The PDK used here is ASAP7 with modified .lib files: the timing, capacitance and power values were changed, while the .lef, .gds and wire RC files are unchanged. All results below are for the modified .lib, and differ from what the original PDK gives.

<file path="src/rtl/fxpsm_pkg.sv">
// rtl/fxpsm_pkg.sv - shared state encoding and width/saturation helpers for the matmul array
package fxpsm_pkg;

   typedef enum logic [1:0] {
      ST_LOAD    = 2'd0,
      ST_COMPUTE = 2'd1,
      ST_OUTPUT  = 2'd2
   } state_t;

   // Accumulator width: exact product (2W) plus headroom for N terms
   function automatic int acc_width(input int n, input int w);
      return 2 * w + $clog2(n);
   endfunction

   // Largest representable sign-magnitude magnitude
   function automatic int sat_mag(input int w);
      return (1 << (w - 1)) - 1;
   endfunction

endpackage

</file>
<file path="src/rtl/fxpsm_mac_pe.sv">
// rtl/fxpsm_mac_pe.sv - sign-magnitude multiply-accumulate cell with finalise to element format
module fxpsm_mac_pe
   import fxpsm_pkg::*;
#(
   parameter int N    = 3,
   parameter int W    = 8,
   parameter int FRAC = 3
) (
   input  logic         clk,
   input  logic         clr,
   input  logic         en,
   input  logic [W-1:0] a,
   input  logic [W-1:0] b,
   output logic [W-1:0] res
);

   localparam int AW = acc_width(N, W);
   localparam int PW = 2 * W - 2;
   localparam logic [W-2:0] SAT_M = (W-1)'(sat_mag(W));

   logic [PW-1:0] prod_mag;
   logic          prod_sign;
   logic [AW-1:0] prod_ext;
   logic [AW-1:0] acc;
   logic [AW-1:0] mag;
   logic [AW-1:0] shf;
   logic [W-2:0]  rmag;

   assign prod_mag  = PW'(a[W-2:0]) * PW'(b[W-2:0]);
   assign prod_sign = a[W-1] ^ b[W-1];
   assign prod_ext  = AW'(prod_mag);

   // Two's complement accumulation of the exact signed product
   always_ff @(posedge clk) begin
      if (clr) begin
         acc <= '0;
      end else if (en) begin
         acc <= prod_sign ? acc - prod_ext : acc + prod_ext;
      end
   end

   // Finalise: magnitude, truncating shift, saturate, and force zero to +0
   always_comb begin
      mag  = acc[AW-1] ? (~acc + AW'(1)) : acc;
      shf  = mag >> FRAC;
      rmag = (shf > AW'(SAT_M)) ? SAT_M : shf[W-2:0];
      res  = (rmag == '0) ? '0 : {acc[AW-1], rmag};
   end

endmodule

</file>
<file path="src/rtl/fxpsm_matmul_array.sv">
// rtl/fxpsm_matmul_array.sv - NxN sign-magnitude fixed-point matrix multiplier with load/compute/output
module fxpsm_matmul_array
   import fxpsm_pkg::*;
#(
   parameter int N    = 3,
   parameter int W    = 8,
   parameter int FRAC = 3
) (
   input  logic         clk,
   input  logic         rstn,
   input  logic         in_valid,
   output logic         in_ready,
   input  logic         in_mat,
   input  logic         in_new_row,
   input  logic         in_mat_done,
   input  logic [W-1:0] in_data,
   output logic         out_valid,
   input  logic         out_ready,
   output logic         out_new_row,
   output logic         out_last,
   output logic [W-1:0] out_data
);

   localparam int PW = $clog2(N);
   localparam logic [PW-1:0] LAST = PW'(N - 1);

   state_t        state;
   logic [1:0]    ld;
   logic [1:0]    pad_all;
   logic [1:0]    beat_acc;
   logic [1:0]    pad_row;
   logic [1:0]    wr;
   logic [1:0]    last_pos;
   logic [1:0]    ld_next;
   logic [PW-1:0] row_ptr [2];
   logic [PW-1:0] col_ptr [2];
   logic [PW-1:0] k_ptr;
   logic [PW-1:0] orow;
   logic [PW-1:0] ocol;
   logic [W-1:0]  mem [2][N][N];
   logic [W-1:0]  res [N][N];
   logic          pe_clr;
   logic          pe_en;

   // A beat is refused while its matrix is full, tail-padding, or row-padding ahead of it
   assign in_ready = rstn && (state == ST_LOAD) && !ld[in_mat] && !pad_all[in_mat]
                     && !(in_new_row && (col_ptr[in_mat] != '0));

   // Per-matrix write decision: accepted beat, row pad, or tail pad
   always_comb begin
      beat_acc = '0;
      pad_row  = '0;
      wr       = '0;
      last_pos = '0;
      ld_next  = '0;
      for (int m = 0; m < 2; m++) begin
         beat_acc[m] = in_valid && in_ready && (in_mat == 1'(m));
         pad_row[m]  = (state == ST_LOAD) && in_valid && (in_mat == 1'(m)) && in_new_row
                       && (col_ptr[m] != '0) && !ld[m] && !pad_all[m];
         wr[m]       = beat_acc[m] || pad_row[m] || (pad_all[m] && (state == ST_LOAD));
         last_pos[m] = (row_ptr[m] == LAST) && (col_ptr[m] == LAST);
         ld_next[m]  = ld[m] || (wr[m] && last_pos[m]);
      end
   end

   // Operand buffers; every entry is rewritten on each load so no reset is needed
   always_ff @(posedge clk) begin
      for (int m = 0; m < 2; m++) begin
         if (wr[m]) begin
            mem[m][row_ptr[m]][col_ptr[m]] <= beat_acc[m] ? in_data : '0;
         end
      end
   end

   // Control FSM: load pointers/flags, compute step counter, output walk
   always_ff @(posedge clk) begin
      if (!rstn) begin
         state     <= ST_LOAD;
         ld        <= '0;
         pad_all   <= '0;
         row_ptr   <= '{default: '0};
         col_ptr   <= '{default: '0};
         k_ptr     <= '0;
         out_valid <= 1'b0;
         orow      <= '0;
         ocol      <= '0;
      end else begin
         case (state)
            ST_LOAD: begin
               for (int m = 0; m < 2; m++) begin
                  if (wr[m]) begin
                     if (col_ptr[m] == LAST) begin
                        col_ptr[m] <= '0;
                        row_ptr[m] <= (row_ptr[m] == LAST) ? '0 : row_ptr[m] + 1'b1;
                     end else begin
                        col_ptr[m] <= col_ptr[m] + 1'b1;
                     end
                     if (last_pos[m]) begin
                        pad_all[m] <= 1'b0;
                     end else if (beat_acc[m] && in_mat_done) begin
                        pad_all[m] <= 1'b1;
                     end
                  end
               end
               ld    <= ld_next;
               k_ptr <= '0;
               if (&ld_next) begin
                  state <= ST_COMPUTE;
               end
            end
            ST_COMPUTE: begin
               if (k_ptr == LAST) begin
                  state     <= ST_OUTPUT;
                  out_valid <= 1'b1;
                  orow      <= '0;
                  ocol      <= '0;
               end else begin
                  k_ptr <= k_ptr + 1'b1;
               end
            end
            ST_OUTPUT: begin
               if (out_ready) begin
                  if ((orow == LAST) && (ocol == LAST)) begin
                     state     <= ST_LOAD;
                     out_valid <= 1'b0;
                     ld        <= '0;
                  end else if (ocol == LAST) begin
                     ocol <= '0;
                     orow <= orow + 1'b1;
                  end else begin
                     ocol <= ocol + 1'b1;
                  end
               end
            end
            default: state <= ST_LOAD;
         endcase
      end
   end

   assign pe_clr = (state == ST_LOAD);
   assign pe_en  = (state == ST_COMPUTE);

   for (genvar gi = 0; gi < N; gi++) begin : g_row
      for (genvar gj = 0; gj < N; gj++) begin : g_col
         fxpsm_mac_pe #(.N(N), .W(W), .FRAC(FRAC)) u_pe (
            .clk (clk),
            .clr (pe_clr),
            .en  (pe_en),
            .a   (mem[0][gi][k_ptr]),
            .b   (mem[1][k_ptr][gj]),
            .res (res[gi][gj])
         );
      end
   end

   assign out_data    = out_valid ? res[orow][ocol] : '0;
   assign out_new_row = out_valid && (ocol == '0);
   assign out_last    = out_valid && (orow == LAST) && (ocol == LAST);

endmodule

</file>
<file path="config.mk">
export PLATFORM = asap7
export DESIGN_NAME = fxpsm_matmul_array
export DESIGN_NICKNAME = d
export VERILOG_FILES = /design/src/rtl/fxpsm_pkg.sv /design/src/rtl/fxpsm_mac_pe.sv /design/src/rtl/fxpsm_matmul_array.sv
export SDC_FILE = /design/constraint.sdc
export NUM_CORES = 2
export LEC_CHECK = 0
export BC_NLDM_LIB_FILES = /design/modified/asap7sc7p5t_AO_RVT_FF_nldm_211120.lib /design/modified/asap7sc7p5t_INVBUF_RVT_FF_nldm_220122.lib /design/modified/asap7sc7p5t_OA_RVT_FF_nldm_211120.lib /design/modified/asap7sc7p5t_SIMPLE_RVT_FF_nldm_211120.lib /design/modified/asap7sc7p5t_SEQ_RVT_FF_nldm_220123.lib
export BUFFER_PORTS_ARGS = -buffer_cell BUFx2_ASAP7_75t_R
export CORE_ASPECT_RATIO = 1.2
export CORE_MARGIN = 1
export CORE_UTILIZATION = 60
export CORNER = BC
export DETAILED_ROUTE_END_ITERATION = 7
export MAX_ROUTING_LAYER = M5
export PLACE_DENSITY = 0.74
export SETUP_SLACK_MARGIN = 5.0
export SLEW_MARGIN = 20
export SYNTH_ARGS = -nofsm -noshare
export SYNTH_HDL_FRONTEND = slang
export SYNTH_SLANG_ARGS = --single-unit
export TNS_END_PERCENT = 1
</file>
<file path="constraint.sdc">
# times in ps, capacitances in fF
create_clock -name clk -period 1535 [get_ports clk]
set_input_delay 153.5 -clock clk [delete_from_list [all_inputs] [get_ports clk]]
set_output_delay 153.5 -clock clk [all_outputs]
set_load 5 [all_outputs]
</file>
<file path="asap7_excerpts/config.mk">
# From asap7/config.mk (excerpt)
# A value set with ?= is a default, which the design's own settings replace.
export DONT_USE_CELLS          = *x1p*_ASAP7* *xp*_ASAP7*
export DONT_USE_CELLS          += SDF* ICG*
export IO_PLACER_H             ?= M4
export IO_PLACER_V             ?= M5
export MIN_ROUTING_LAYER       ?= M2
export MIN_CLK_ROUTING_LAYER   ?= M4
export MAX_ROUTING_LAYER       ?= M7
</file>
<file path="asap7_excerpts/tech.lef">
# From asap7/lef/asap7_tech_1x_201209.lef (excerpt)
LAYER M1
  TYPE ROUTING ;
  DIRECTION VERTICAL ;
  PITCH 0.036 ;
  WIDTH 0.018 ;
END M1
LAYER M2
  TYPE ROUTING ;
  DIRECTION HORIZONTAL ;
  WIDTH 0.018 ;
  PITCH 0.045 0.036 ;
END M2
LAYER M3
  TYPE ROUTING ;
  DIRECTION VERTICAL ;
  PITCH 0.036 ;
  WIDTH 0.018 ;
END M3
LAYER M4
  TYPE ROUTING ;
  DIRECTION HORIZONTAL ;
  PITCH 0.048 ;
  WIDTH 0.024 ;
END M4
LAYER M5
  TYPE ROUTING ;
  DIRECTION VERTICAL ;
  PITCH 0.048 ;
  WIDTH 0.024 ;
END M5
LAYER M6
  TYPE ROUTING ;
  DIRECTION HORIZONTAL ;
  PITCH 0.064 ;
  WIDTH 0.032 ;
END M6
LAYER M7
  TYPE ROUTING ;
  DIRECTION VERTICAL ;
  PITCH 0.064 ;
  WIDTH 0.032 ;
  TYPE ROUTING ;
  DIRECTION VERTICAL ;
END M7
# From asap7/lef/asap7sc7p5t_28_R_1x_220121a.lef (excerpt)
SITE asap7sc7p5t
  CLASS CORE ;
  SIZE 0.054 BY 0.270 ;
END asap7sc7p5t
</file>
<file path="asap7_excerpts/setRC.tcl">
# From asap7/setRC.tcl (excerpt)
# Resistance in kohm and capacitance in fF, per um of wire. Final timing uses extracted values instead.
set_layer_rc -layer M2 -resistance 4.62311E-02 -capacitance 1.84542E-01
set_layer_rc -layer M3 -resistance 3.63251E-02 -capacitance 1.53955E-01
set_layer_rc -layer M4 -resistance 2.03083E-02 -capacitance 1.89434E-01
set_layer_rc -layer M5 -resistance 1.93005E-02 -capacitance 1.71593E-01
set_layer_rc -layer M6 -resistance 1.18619E-02 -capacitance 1.76146E-01
set_layer_rc -layer M7 -resistance 1.25311E-02 -capacitance 1.47030E-01
set_wire_rc -signal -resistance 3.23151E-02 -capacitance 1.73323E-01
set_wire_rc -clock -resistance 5.13971E-02 -capacitance 1.44549E-01
</file>
<file path="asap7_excerpts/modified/cells.lib">
/* Modified .lib (not the original ASAP7 values) */
/* Excerpt of the modified library that the flow read. It holds, for a selection of cell families,
   the type with the most total area after synthesis. Some cells of the worst setup path after
   synthesis are included. Delay tables are given for some arcs of that path, cut to the rows and
   columns near its slews and loads. Where several tables fit an arc's edges, the slowest sets its
   delay; tables that set no delay on this path are left out. The other tables are samples, cut to
   their first index points. Units and nominal conditions, the same in each file, are given once.
   Everything else is left out. */
/* /design/modified/asap7sc7p5t_AO_RVT_FF_nldm_211120.lib (modified) */
library (asap7sc7p5t_AO_RVT_FF_nldm_211120) {
  delay_model : table_lookup;
  capacitive_load_unit (1,ff);
  leakage_power_unit : "1pW";
  time_unit : "1ps";
  voltage_unit : "1V";
  nom_voltage : 0.77;
  lu_table_template (delay_template_7x7_x1) {
    variable_1 : input_net_transition;
    variable_2 : total_output_net_capacitance;
  }
  cell (AO21x1_ASAP7_75t_R) {
    area : 0.08748;
    leakage_power () {
      value : 196.836;
    }
    pin (Y) {
      direction : output;
      function : "(A1 * A2) + (B)";
    }
    pin (A1) {
      direction : input;
      capacitance : 0.613808;
    }
    pin (A2) {
      direction : input;
      capacitance : 0.627831;
    }
    pin (B) {
      direction : input;
      capacitance : 0.628118;
    }
  }
  cell (AO32x1_ASAP7_75t_R) {
    area : 0.11664;
    pin (Y) {
      direction : output;
      function : "(A1 * A2 * A3) + (B1 * B2)";
      timing () {
        related_pin : "A2";
        timing_sense : positive_unate;
        timing_type : combinational;
        when : "(A1 * A3 * B1 * !B2)";
        cell_rise (delay_template_7x7_x1) {
          index_1 ("20, 40");
          index_2 ("1.44, 2.88, 5.76");
          values ( \
            "31.0844, 37.3244, 48.4854", \
            "35.1378, 41.5429, 52.7975" \
          );
        }
      }
    }
    pin (A1) {
      direction : input;
      capacitance : 0.550374;
    }
    pin (A2) {
      direction : input;
      capacitance : 0.46504;
    }
    pin (A3) {
      direction : input;
      capacitance : 0.512274;
    }
    pin (B1) {
      direction : input;
      capacitance : 0.48105;
    }
    pin (B2) {
      direction : input;
      capacitance : 0.438658;
    }
  }
}
/* /design/modified/asap7sc7p5t_INVBUF_RVT_FF_nldm_220122.lib (modified) */
library (asap7sc7p5t_INVBUF_RVT_FF_nldm_211120) {
  lu_table_template (delay_template_7x7_x1) {
    variable_1 : input_net_transition;
    variable_2 : total_output_net_capacitance;
  }
  cell (BUFx2_ASAP7_75t_R) {
    area : 0.0729;
    leakage_power () {
      value : 177.436;
    }
    pin (Y) {
      direction : output;
      function : "A";
    }
    pin (A) {
      direction : input;
      capacitance : 0.565501;
    }
  }
  cell (BUFx3_ASAP7_75t_R) {
    area : 0.08748;
    pin (Y) {
      direction : output;
      function : "A";
      timing () {
        related_pin : "A";
        timing_sense : positive_unate;
        timing_type : combinational;
        cell_fall (delay_template_7x7_x1) {
          index_1 ("20, 40");
          index_2 ("2.88, 5.76, 11.52");
          values ( \
            "28.646, 32.8538, 40.313", \
            "35.9499, 40.3443, 47.9503" \
          );
        }
      }
    }
    pin (A) {
      direction : input;
      capacitance : 0.679643;
    }
  }
  cell (INVx1_ASAP7_75t_R) {
    area : 0.04374;
    leakage_power () {
      value : 97.1963;
    }
    pin (Y) {
      direction : output;
      function : "!A";
      timing () {
        related_pin : "A";
        timing_sense : negative_unate;
        timing_type : combinational;
        cell_rise (delay_template_7x7_x1) {
          index_1 ("20, 40, 80");
          index_2 ("0.72, 1.44, 2.88");
          values ( \
            "11.6397, 15.4832, 21.5396", \
            "15.5207, 20.6175, 28.7305", \
            "20.861, 27.8589, 38.6737" \
          );
        }
      }
    }
    pin (A) {
      direction : input;
      capacitance : 0.594833;
    }
  }
}
/* /design/modified/asap7sc7p5t_OA_RVT_FF_nldm_211120.lib (modified) */
library (asap7sc7p5t_OA_RVT_FF_nldm_211120) {
  lu_table_template (delay_template_7x7_x1) {
    variable_1 : input_net_transition;
    variable_2 : total_output_net_capacitance;
  }
  cell (OA21x2_ASAP7_75t_R) {
    area : 0.10206;
    leakage_power () {
      value : 242.706;
    }
    pin (Y) {
      direction : output;
      function : "(A1 * B) + (A2 * B)";
      timing () {
        related_pin : "A1";
        timing_sense : positive_unate;
        timing_type : combinational;
        cell_rise (delay_template_7x7_x1) {
          index_1 ("5, 10, 20");
          index_2 ("1.44, 2.88, 5.76");
          values ( \
            "19.2517, 22.3666, 27.7022", \
            "21.0506, 24.1662, 29.4976", \
            "24.4996, 27.5831, 32.9036" \
          );
        }
      }
    }
    pin (A1) {
      direction : input;
      capacitance : 0.476135;
    }
    pin (A2) {
      direction : input;
      capacitance : 0.499337;
    }
    pin (B) {
      direction : input;
      capacitance : 0.489967;
    }
  }
}
/* /design/modified/asap7sc7p5t_SIMPLE_RVT_FF_nldm_211120.lib (modified) */
library (asap7sc7p5t_SIMPLE_RVT_FF_nldm_250407) {
  lu_table_template (delay_template_7x7) {
    variable_1 : input_net_transition;
    variable_2 : total_output_net_capacitance;
  }
  power_lut_template (power_template_7x7) {
    variable_1 : input_transition_time;
    variable_2 : total_output_net_capacitance;
  }
  cell (AND2x2_ASAP7_75t_R) {
    area : 0.08748;
    cell_leakage_power : 132.515;
    leakage_power () {
      value : 132.515;
    }
    pin (Y) {
      direction : output;
      function : "(A * B)";
    }
    pin (A) {
      direction : input;
      capacitance : 0.588148;
    }
    pin (B) {
      direction : input;
      capacitance : 0.600091;
    }
  }
  cell (AND4x2_ASAP7_75t_R) {
    area : 0.11664;
    pin (Y) {
      direction : output;
      function : "(A * B * C * D)";
      timing () {
        related_pin : "C";
        timing_sense : positive_unate;
        timing_type : combinational;
        cell_fall (delay_template_7x7) {
          index_1 ("5, 10");
          index_2 ("2.88, 5.76");
          values ( \
            "29.2024, 36.2476", \
            "32.4655, 39.5244" \
          );
        }
      }
    }
    pin (A) {
      direction : input;
      capacitance : 0.683122;
    }
    pin (B) {
      direction : input;
      capacitance : 0.638188;
    }
    pin (C) {
      direction : input;
      capacitance : 0.635822;
    }
    pin (D) {
      direction : input;
      capacitance : 0.654262;
    }
  }
  cell (FAx1_ASAP7_75t_R) {
    area : 0.20412;
    cell_leakage_power : 209.419;
    leakage_power () {
      value : 209.419;
    }
    pin (CON) {
      direction : output;
      function : "(!A * !B) + (!A * !CI) + (!B * !CI)";
      internal_power () {
        related_pin : "CI";
        rise_power (power_template_7x7) {
          index_1 ("5, 10, 20");
          index_2 ("0.72, 1.44");
          values ( \
            "0.360829, 0.363315", \
            "0.355519, 0.359416", \
            "0.347164, 0.352848" \
          );
        }
      }
    }
    pin (SN) {
      direction : output;
      function : "(A * B * !CI) + (A * !B * CI) + (!A * B * CI) + (!A * !B * !CI)";
      timing () {
        related_pin : "CI";
        timing_sense : non_unate;
        timing_type : combinational;
        cell_fall (delay_template_7x7) {
          index_1 ("5, 10, 20");
          index_2 ("0.72, 1.44");
          values ( \
            "39.6395, 53.431", \
            "41.7334, 55.6032", \
            "46.0944, 60.1054" \
          );
        }
      }
    }
    pin (A) {
      direction : input;
      capacitance : 2.06371;
    }
    pin (B) {
      direction : input;
      capacitance : 2.2644;
    }
    pin (CI) {
      direction : input;
      capacitance : 1.6678;
    }
  }
  cell (NAND2x1_ASAP7_75t_R) {
    area : 0.08748;
    cell_leakage_power : 100.041;
    leakage_power () {
      value : 100.041;
    }
    pin (Y) {
      direction : output;
      function : "(!A) + (!B)";
    }
    pin (A) {
      direction : input;
      capacitance : 1.10056;
    }
    pin (B) {
      direction : input;
      capacitance : 1.10216;
    }
  }
  cell (NAND3x1_ASAP7_75t_R) {
    area : 0.16038;
    pin (Y) {
      direction : output;
      function : "(!A) + (!B) + (!C)";
      timing () {
        related_pin : "C";
        timing_sense : negative_unate;
        timing_type : combinational;
        cell_rise (delay_template_7x7) {
          index_1 ("10, 20, 40");
          index_2 ("0.72, 1.44, 2.88");
          values ( \
            "23.1289, 26.9332, 34.3251", \
            "29.3824, 33.2673, 40.6782", \
            "39.432, 44.3649, 53.1255" \
          );
        }
      }
    }
    pin (A) {
      direction : input;
      capacitance : 1.44909;
    }
    pin (B) {
      direction : input;
      capacitance : 1.4096;
    }
    pin (C) {
      direction : input;
      capacitance : 1.36008;
    }
  }
  cell (NOR2x1_ASAP7_75t_R) {
    area : 0.08748;
    cell_leakage_power : 76.6077;
    leakage_power () {
      value : 76.6077;
    }
    pin (Y) {
      direction : output;
      function : "(!A * !B)";
      timing () {
        related_pin : "A";
        timing_sense : negative_unate;
        timing_type : combinational;
        cell_rise (delay_template_7x7) {
          index_1 ("5, 10, 20");
          index_2 ("0.72, 1.44");
          values ( \
            "9.95342, 12.7246", \
            "11.7413, 14.6009", \
            "14.0446, 17.4541" \
          );
        }
      }
    }
    pin (A) {
      direction : input;
      capacitance : 0.904235;
    }
    pin (B) {
      direction : input;
      capacitance : 0.916478;
    }
  }
  cell (OR3x1_ASAP7_75t_R) {
    area : 0.08748;
    cell_leakage_power : 185.657;
    leakage_power () {
      value : 185.657;
    }
    pin (Y) {
      direction : output;
      function : "(A) + (B) + (C)";
      timing () {
        related_pin : "C";
        timing_sense : positive_unate;
        timing_type : combinational;
        cell_fall (delay_template_7x7) {
          index_1 ("20, 40");
          index_2 ("0.72, 1.44, 2.88, 5.76");
          values ( \
            "31.716, 35.3431, 41.3926, 51.8905", \
            "35.3385, 39.0854, 45.3095, 55.9558" \
          );
        }
      }
    }
    pin (A) {
      direction : input;
      capacitance : 0.666769;
    }
    pin (B) {
      direction : input;
      capacitance : 0.625451;
    }
    pin (C) {
      direction : input;
      capacitance : 0.659193;
    }
  }
  cell (XNOR2x2_ASAP7_75t_R) {
    area : 0.16038;
    cell_leakage_power : 287.119;
    leakage_power () {
      value : 287.119;
    }
    pin (Y) {
      direction : output;
      function : "(A * B) + (!A * !B)";
      timing () {
        related_pin : "A";
        timing_sense : non_unate;
        timing_type : combinational;
        cell_rise (delay_template_7x7) {
          index_1 ("5, 10");
          index_2 ("1.44, 2.88");
          values ( \
            "24.675, 27.3732", \
            "26.0499, 28.7546" \
          );
        }
      }
      internal_power () {
        related_pin : "B";
        rise_power (power_template_7x7) {
          index_1 ("5, 10");
          index_2 ("1.44, 2.88, 5.76");
          values ( \
            "1.23001, 1.24942, 1.26589", \
            "1.21826, 1.23651, 1.25399" \
          );
        }
      }
    }
    pin (A) {
      direction : input;
      capacitance : 0.800858;
    }
    pin (B) {
      direction : input;
      capacitance : 0.750612;
    }
  }
}
/* /design/modified/asap7sc7p5t_SEQ_RVT_FF_nldm_220123.lib (modified) */
library (asap7sc7p5t_SEQ_RVT_FF_nldm_220123) {
  lu_table_template (delay_template_7x7) {
    variable_1 : input_net_transition;
    variable_2 : total_output_net_capacitance;
  }
  power_lut_template (passive_power_template_7x1) {
    variable_1 : input_transition_time;
  }
  cell (DFFHQNx1_ASAP7_75t_R) {
    area : 0.2916;
    leakage_power () {
      value : 340.577;
    }
    pin (QN) {
      direction : output;
      function : "IQN";
      timing () {
        related_pin : "CLK";
        timing_sense : non_unate;
        timing_type : rising_edge;
        cell_rise (delay_template_7x7) {
          index_1 ("5, 10, 20");
          index_2 ("2.88, 5.76");
          values ( \
            "63.374, 76.9578", \
            "65.6676, 79.2819", \
            "69.5393, 83.1253" \
          );
        }
      }
    }
    pin (CLK) {
      direction : input;
      capacitance : 0.469809;
      internal_power () {
        when : "(!D * !QN)";
        fall_power (passive_power_template_7x1) {
          index_1 ("5, 10, 20");
          values ( \
            "0.489058, 0.485111, 0.481597" \
          );
        }
      }
    }
    pin (D) {
      direction : input;
      capacitance : 0.559215;
    }
    ff (IQN,IQNN) {
      clocked_on : "CLK";
      next_state : "!D";
    }
  }
}
</file>
(results with the modified .lib)
* Word-level counts from Yosys, hierarchy flattened *
Memories as Yosys holds them, arrays and structs flattened.
Cells that the tools add are included.

cells by class
  muxes and demuxes = 105
  reduce and logical (&&, ||, !) cells = 80
  order comparisons = 22
  add/sub/neg operators = 34
  bitwise gates (word level) = 27
  equality and inequality tests = 16
  multipliers = 9

operators with widths
  kind                                                                    number
  18-bit two-way mux                                                      18
  8-bit two-way mux                                                       22
  18-bit by 1-bit adder with 18-bit output (second input constant)        9
  18-bit by 14-bit adder with 18-bit output                               9
  18-bit inverter                                                         9
  18-bit by 14-bit subtractor with 18-bit output                          9
  24-bit two-way mux                                                      6
  72-bit two-way mux                                                      2
  15-bit by 7-bit > comparator with 1-bit output (second input constant)  9
  7-bit by 7-bit multiplier with 14-bit output                            9
  24-bit binary-select mux with 2-bit select                              2
  24-bit demux with 2-bit select                                          2
  8-bit binary-select mux with 2-bit select                               4
  7-bit logical NOT                                                       9
  7-bit two-way mux                                                       9
  2-bit two-way mux                                                       19
  1-bit logical AND                                                       35
  8-bit demux with 2-bit select                                           2
  3-bit >= comparator (second input constant)                             7
  2-bit inverter with 3-bit output                                        7
  2-bit equality test (second input constant)                             8
  2-bit case mux with 2 select lines                                      4
  2-bit nonzero test                                                      8
  3-bit AND reduction                                                     5
  other kinds (18)                                                        70

word-level totals
  bits in registers = 183
  output and inout bits = 12
  logic and storage cells = 315
  memory bits (writable) = 144
  bits of input ports = 15
  memories kept = 1

memories
  name  words  bits a word  read ports  clocked after memory_dff  write ports  RTL line                  RTL
  mem   2      72           2           0                         2            fxpsm_matmul_array.sv:40  logic [W-1:0] mem [2][N][N];

* Longest topological paths before layout *
  depth in word-level cells = 17
  gate-level depth with buffers = 37
  mapped depth without buffers = 32

* Hierarchy *
From an unflattened synthesis, not the netlist that was laid out.

second synthesis, totals
  cell total of the unflattened synthesis = 5,244
  area total of the unflattened synthesis = 614.941 µm²

by module, submodules not included
  module              area an instance (µm²)  sequential area each (µm²)  instances  cells each
  fxpsm_mac_pe        54.806                  5.249                       9          475
  fxpsm_matmul_array  121.685                 48.114                      1          969

* Worst setup path before layout *
Ideal clock, no wire load.

  path type = reg-to-reg
  start = register k_ptr[0]
  end = register g_row[0].g_col[2].u_pe.acc[14]
  arrival = 1,438.7 ps
  setup slack = 76.9 ps
  period minus slack after synthesis = 1,458.1 ps
  setup time = 19.4 ps
  required time = 1,515.6 ps
  path buffers = 5
  stages on the path, launching flop included = 36
  cells stage by stage = DFFHQNx1 INVx3 BUFx3 BUFx2 BUFx2 NAND2x1 AO32x1 BUFx2 BUFx2 AND2x2 FAx1 INVx1 FAx1 INVx1 FAx1 INVx1 FAx1 FAx1 INVx1 AND4x1 AND4x1 AOI221x1 AND2x2 XNOR2x2 FAx1 INVx1 FAx1 INVx1 FAx1 INVx1 MAJx2 AO21x1 AND4x2 OR3x1 NAND3x1 AOI22x1

between the ends
  cells in the longest elaborated chain, start to end = 7
  elaborated cells on any way between the ends = 12
  classes of those cells = 2 x add/sub; 1 x mul; 7 x mux; 2 x bitwise

ends and longest elaborated chain
  element                                                                                                             RTL line                                              RTL
  start, declared                                                                                                     fxpsm_matmul_array.sv:37                              logic [PW-1:0] k_ptr;
  start signal, assigned                                                                                              fxpsm_matmul_array.sv:118                             k_ptr <= k_ptr + 1'b1;
  2-bit inverter with 3-bit output (implied by the code) *                                                            fxpsm_matmul_array.sv:149, fxpsm_matmul_array.sv:150
  8-bit binary-select mux with 2-bit select / 24-bit binary-select mux with 2-bit select (equally long branches)      fxpsm_matmul_array.sv:149, fxpsm_matmul_array.sv:150
  8-bit two-way mux (implied by the code) / 24-bit two-way mux (equally long branches) (2 in a row)                   fxpsm_matmul_array.sv:149, fxpsm_matmul_array.sv:150
  7-bit by 7-bit multiplier with 14-bit output                                                                        fxpsm_mac_pe.sv:29                                    assign prod_mag = PW'(a[W-2:0]) * PW'(b[W-2:0]);
  18-bit by 14-bit adder with 18-bit output / 18-bit by 14-bit subtractor with 18-bit output (equally long branches)  fxpsm_mac_pe.sv:38                                    acc <= prod_sign ? acc - prod_ext : acc + prod_ext;
  18-bit two-way mux *                                                                                                fxpsm_mac_pe.sv:38
  end signal, assigned                                                                                                fxpsm_mac_pe.sv:38
  end, declared                                                                                                       fxpsm_mac_pe.sv:24                                    logic [AW-1:0] acc;

Every way passes the cells marked *; elsewhere a longest branch is shown, timed or not. The select of a mux whose other input is x is not followed.
A chain may end at the register's enable or synchronous reset.

* Worst setup path in the final report *
Same ends and word-level chain as after synthesis.

* Use of the excerpt's cells after synthesis *
instances and area
  cell                           number  area (µm²)
  DFFHQNx1                       327     95.353
  XNOR2x2                        394     63.190
  FAx1                           289     58.991
  AND2x2                         562     49.164
  AO21x1                         403     35.254
  INVx1                          603     26.375
  NAND2x1                        263     23.007
  OA21x2                         221     22.555
  NOR2x1                         236     20.645
  BUFx2                          279     20.339
  OR3x1                          160     13.997
  AO32x1                         52      6.065
  NAND3x1                        22      3.528
  BUFx3                          18      1.575
  AND4x2                         3       0.350
  types not in the excerpt (43)  1,372   173.517
  total                          5,204   613.905

* Slew, load and delay along the worst setup path after synthesis *
Ideal clock, no wire load.

start of the path
  path type = reg-to-reg
  clock arrival at the launching flip-flop = 0.0 ps

arc by arc
  cell               timing arc  edge in and out  slew at the input (ps)  fanout  output load (fF)  cell delay (ps)
  DFFHQNx1           CLK->QN     rise->rise       0.0                     3       4.08              66.7
  INVx3              A->Y        rise->fall       48.6                    6       4.68              18.7
  BUFx3              A->Y        fall->fall       23.8                    10      7.55              36.6
  BUFx2              A->Y        fall->fall       24.8                    10      8.46              44.3
  BUFx2              A->Y        fall->fall       37.3                    10      8.17              48.7
  NAND2x1            B->Y        fall->rise       36.8                    1       0.47              21.4
  AO32x1             A2->Y       rise->rise       25.4                    6       3.56              41.1
  BUFx2              A->Y        rise->rise       36.3                    10      7.68              45.3
  BUFx2              A->Y        rise->rise       40.5                    10      6.49              43.9
  AND2x2             B->Y        rise->rise       35.4                    1       1.67              41.4
  FAx1               CI->SN      rise->fall       18.6                    1       0.59              43.1
  INVx1              A->Y        fall->rise       30.0                    1       2.26              22.1
  [... 15 more ...]  -           -                -                       -       -                 -
  FAx1               B->CON      fall->rise       12.7                    1       0.59              24.8
  INVx1              A->Y        rise->fall       50.6                    1       1.67              20.0
  FAx1               CI->CON     fall->rise       25.3                    2       1.85              38.7
  INVx1              A->Y        rise->fall       58.8                    1       1.67              21.0
  FAx1               CI->CON     fall->rise       27.1                    1       0.59              28.7
  INVx1              A->Y        rise->fall       42.2                    2       2.06              21.1
  MAJx2              B->Y        fall->fall       26.1                    3       2.24              42.2
  AO21x1             A2->Y       fall->fall       17.1                    1       0.62              22.9
  AND4x2             C->Y        fall->fall       9.7                     4       3.09              32.8
  OR3x1              C->Y        fall->fall       20.4                    2       1.94              37.5
  NAND3x1            C->Y        fall->rise       21.0                    1       1.09              31.9
  AOI22x1            B1->Y       rise->fall       34.9                    1       0.56              15.1

at the end point
  arrival = 1,438.7 ps
  required time = 1,515.6 ps
  setup slack = 76.9 ps

(results with the modified .lib)
==> impl_metrics.toml <==
[synth]
yosys-top-cells-area = "DFFHQNx1 (16%), XNOR2x2 (10%), FAx1 (9.6%)"
ys_seq_area_share_pct = 15.5
synth_cell_types = 58
synth_comb_area_leader = "simple AND/OR/NAND/NOR gates"
ys_warn_count = 1
synth.cell_area_um2 = 614
synthesis.nets = 5508
synth-simple-area-share_pct = 26.7
synth-xor-area-share_pct = 13.9
synth.most_common_cell = "INVx1"
ys_ff_latch = 327
avgSynthCellArea_um2 = 0.118
synthTopCellsByCount = "INVx1 (603), AND2x2 (562), AO21x1 (403)"
synth_fa_ha_area_share_pct = 12.0
synth_compound_area_share_pct = 23.7
synth_top_area_cell = "DFFHQNx1"
syn_inst = 5204
synth.top_cell.area_share_pct = 15.5
synthArstFlopShare_pct = 0
synth_ff_type = "DFFHQNx1"

[route]
wl_um = 13600
via_count = 44300
drt-m2-wl_um = 4740
route.detailed.drc = 0
m3WireLength_um = 7110
first_pass_iters = 6
antenna_left = 0
drtIter0Drc = 1146
wl_m4_um = 1410
wire_per_inst_um = 2.54
viasPerCell = 8.30

[clock_tree]
cts_tree = "built"
cts_root_buf = "BUFx8"
cts_max_level = 1
cts_buffers = 19
clockBufferDepth = 3
worstSkewPairLatency_ps = 117
clk_pin_slew_worst_paths_ps = 26
clock-sinks = 327

[cells_and_area]
nNetsFinal = 5307
syn2layout_area_growth_pct = 0.240
fill_cells = 5564
diodes = 0
final_layout_size_suffix_gt1_share_pct = 37.4
layout.cells.non_filler = 5338

[placement]
routabilityCongestion = 0.696
numPortBuffers = 26
dp_hpwl_um = 10500
dpl.cell_count = 5299

[timing]
period_needed_ps = 1479
max_freq_ghz = 0.676
maxSlewViolCount = 0
worst_slew_pin_slew_ps = 239
slew_headroom_pct = 25.2
finalSetupViolations = 0
rsz0062_at_grt = "false"
clock_skew_ps = 13.0
fin_setup_tns_ps = 0
period_share_pct = 96.4
final_hold_viol_count = 0

[worst_setup_path]
end_kind = "register"
critPathLaunch = "k_ptr[0]$_SDFFE_PN0P_"
worstPathMaxFanout = 37
rr_startpoint = "k_ptr[0]$_SDFFE_PN0P_"
critical_path.endpoint = "g_row[0].g_col[2].u_pe.acc[14]$_SDFFE_PP0P_"
rr_worst_depth = 32
arrival_ps = 1574
cp_slowest_stage_delay_ps = 100
worstPathRequired_ps = 1630
cp_common_cell = "FAx1"
slowest_stage = "FAx1"
worst_r2r_endpoint = "g_row[0].g_col[2].u_pe.acc[14]$_SDFFE_PP0P_"
r2r_setup_slack_ps = 56
critPathKind = "register to register"
critPathLaunchType = "register"

[floorplan]
core_mm2 = 0.00102
die_x_um = 31.2
placementRows = 129
die_y_um = 37.0
start_util_pct = 60.4
num_io_pins = 27
die_area_mm2 = 0.00116

[grt]
grt_max_degree = 64
grt_pass1_wl_um = 20800
first_global_vias = 39500
grt_overflow = 0
track_usage_pct = 18.1

[worst_hold_path]
hold_path.class = "register to register"

[flow_run]
drv_cap = 0

[status]
outcome = "finished, final reports clean"
==> repair_timing <==
action,CTS,global route
resized for setup,0,2
hold buffers,0,0
setup buffers,0,6
endpoints found under the setup margin,0,14
hold endpoints to repair,0,0
==> metal layers <==
layer  part of all wire, %  GRT usage, %  up-vias
M2                      35          31.6    25200
M6                       0             -        0
M3                      52          30.8     2488
M7                       0             -        -
M5                     2.2          2.16        0
M4                      10          2.54      126
M1                       -             -    16500
==> per-stage QoR <==
step	instance area [um^2]	hold WS (ps)	util [%]	setup WS [ps]
after global placement	607	52.3	59.7	46.7
after global routing	615	54.8	60.6	1.41
final	615	53.2	60.6	55.8
after floorplan	614	50.7	-	76.9
after CTS	615	53.1	60.5	13.1
after detailed placement	607	52.5	59.7	21.0
==> how the worst min path moves through the flow <==
stage / start / endpoint / cells past startpoint
2_1_floorplan: g_row[1].g_col[1].u_pe.acc[3]$_SDFFE_PP0P_ / g_row[1].g_col[1].u_pe.acc[3]$_SDFFE_PP0P_ / 1
3_5_place_dp: g_row[1].g_col[1].u_pe.acc[3]$_SDFFE_PP0P_ / g_row[1].g_col[1].u_pe.acc[3]$_SDFFE_PP0P_ / 1
5_1_grt: g_row[1].g_col[1].u_pe.acc[3]$_SDFFE_PP0P_ / g_row[1].g_col[1].u_pe.acc[3]$_SDFFE_PP0P_ / 1
4_1_cts: g_row[1].g_col[1].u_pe.acc[3]$_SDFFE_PP0P_ / g_row[1].g_col[1].u_pe.acc[3]$_SDFFE_PP0P_ / 1
6_report: g_row[1].g_col[1].u_pe.acc[3]$_SDFFE_PP0P_ / g_row[1].g_col[1].u_pe.acc[3]$_SDFFE_PP0P_ / 1
3_3_place_gp: g_row[1].g_col[1].u_pe.acc[3]$_SDFFE_PP0P_ / g_row[1].g_col[1].u_pe.acc[3]$_SDFFE_PP0P_ / 1
==> layout make-up <==
class	instances	area [um^2]	share of cell area [%]
Timing Repair Buffer	87	7.52	1.22
Clock buffer	22	6.20	1.01
Sequential cell	327	95.4	15.5
Multi-Input combinational cell	3962	468	76.1
Tap cell	323	9.42	1.53
Inverter	606	26.7	4.33
Clock inverter	11	1.94	0.315
==> logic make-up (layout without fill, tap and decap cells) <==
logic type	count (synthesis)	after routing
xor+xnor	531	531
flops	327	327
fa+ha+maj	400	400
simple gates	1792	1792
compound gates	1239	1239
buf+inv	915	726
==> critical path, delay by kind of cell, from the launching register on <==
family,cells,cell delay (ps)
AO/OA/AOI/OAI,3,81
flip-flops,1,93
adder cells (fa/ha/maj),9,456
AND/OR/NAND/NOR,10,486
XOR/XNOR,1,29
buffers and inverters,9,301
==> sequential cells by signal (all words and copies together) (netlist names) <==
name                  count
g_row.g_col.u_pe.acc    162
mem                     144
col_ptr                   4
row_ptr                   4
k_ptr                     2
ld                        2
ocol                      2
orow                      2
pad_all                   2
state                     2
out_valid                 1
==> cell usage in the layout, fill, tap and decap left out, types with 62 or more instances in the layout <==
master,count
NOR2x1,236
AND3x1,228
MAJx2,111
XOR2x2,135
INVx1,601
XNOR2x2,394
OR2x2,117
FAx1,289
AND4x1,65
AOI21x1,86
AO22x1,62
AO21x1,403
OA21x2,221
AND2x2,561
OA211x2,71
OR3x1,160
DFFHQNx1,324
NAND2x1,261
OAI21x1,91
Power is left out: the tool's default activity adds up to more than one toggle a clock period on the data nets, which glitch-free logic cannot reach.
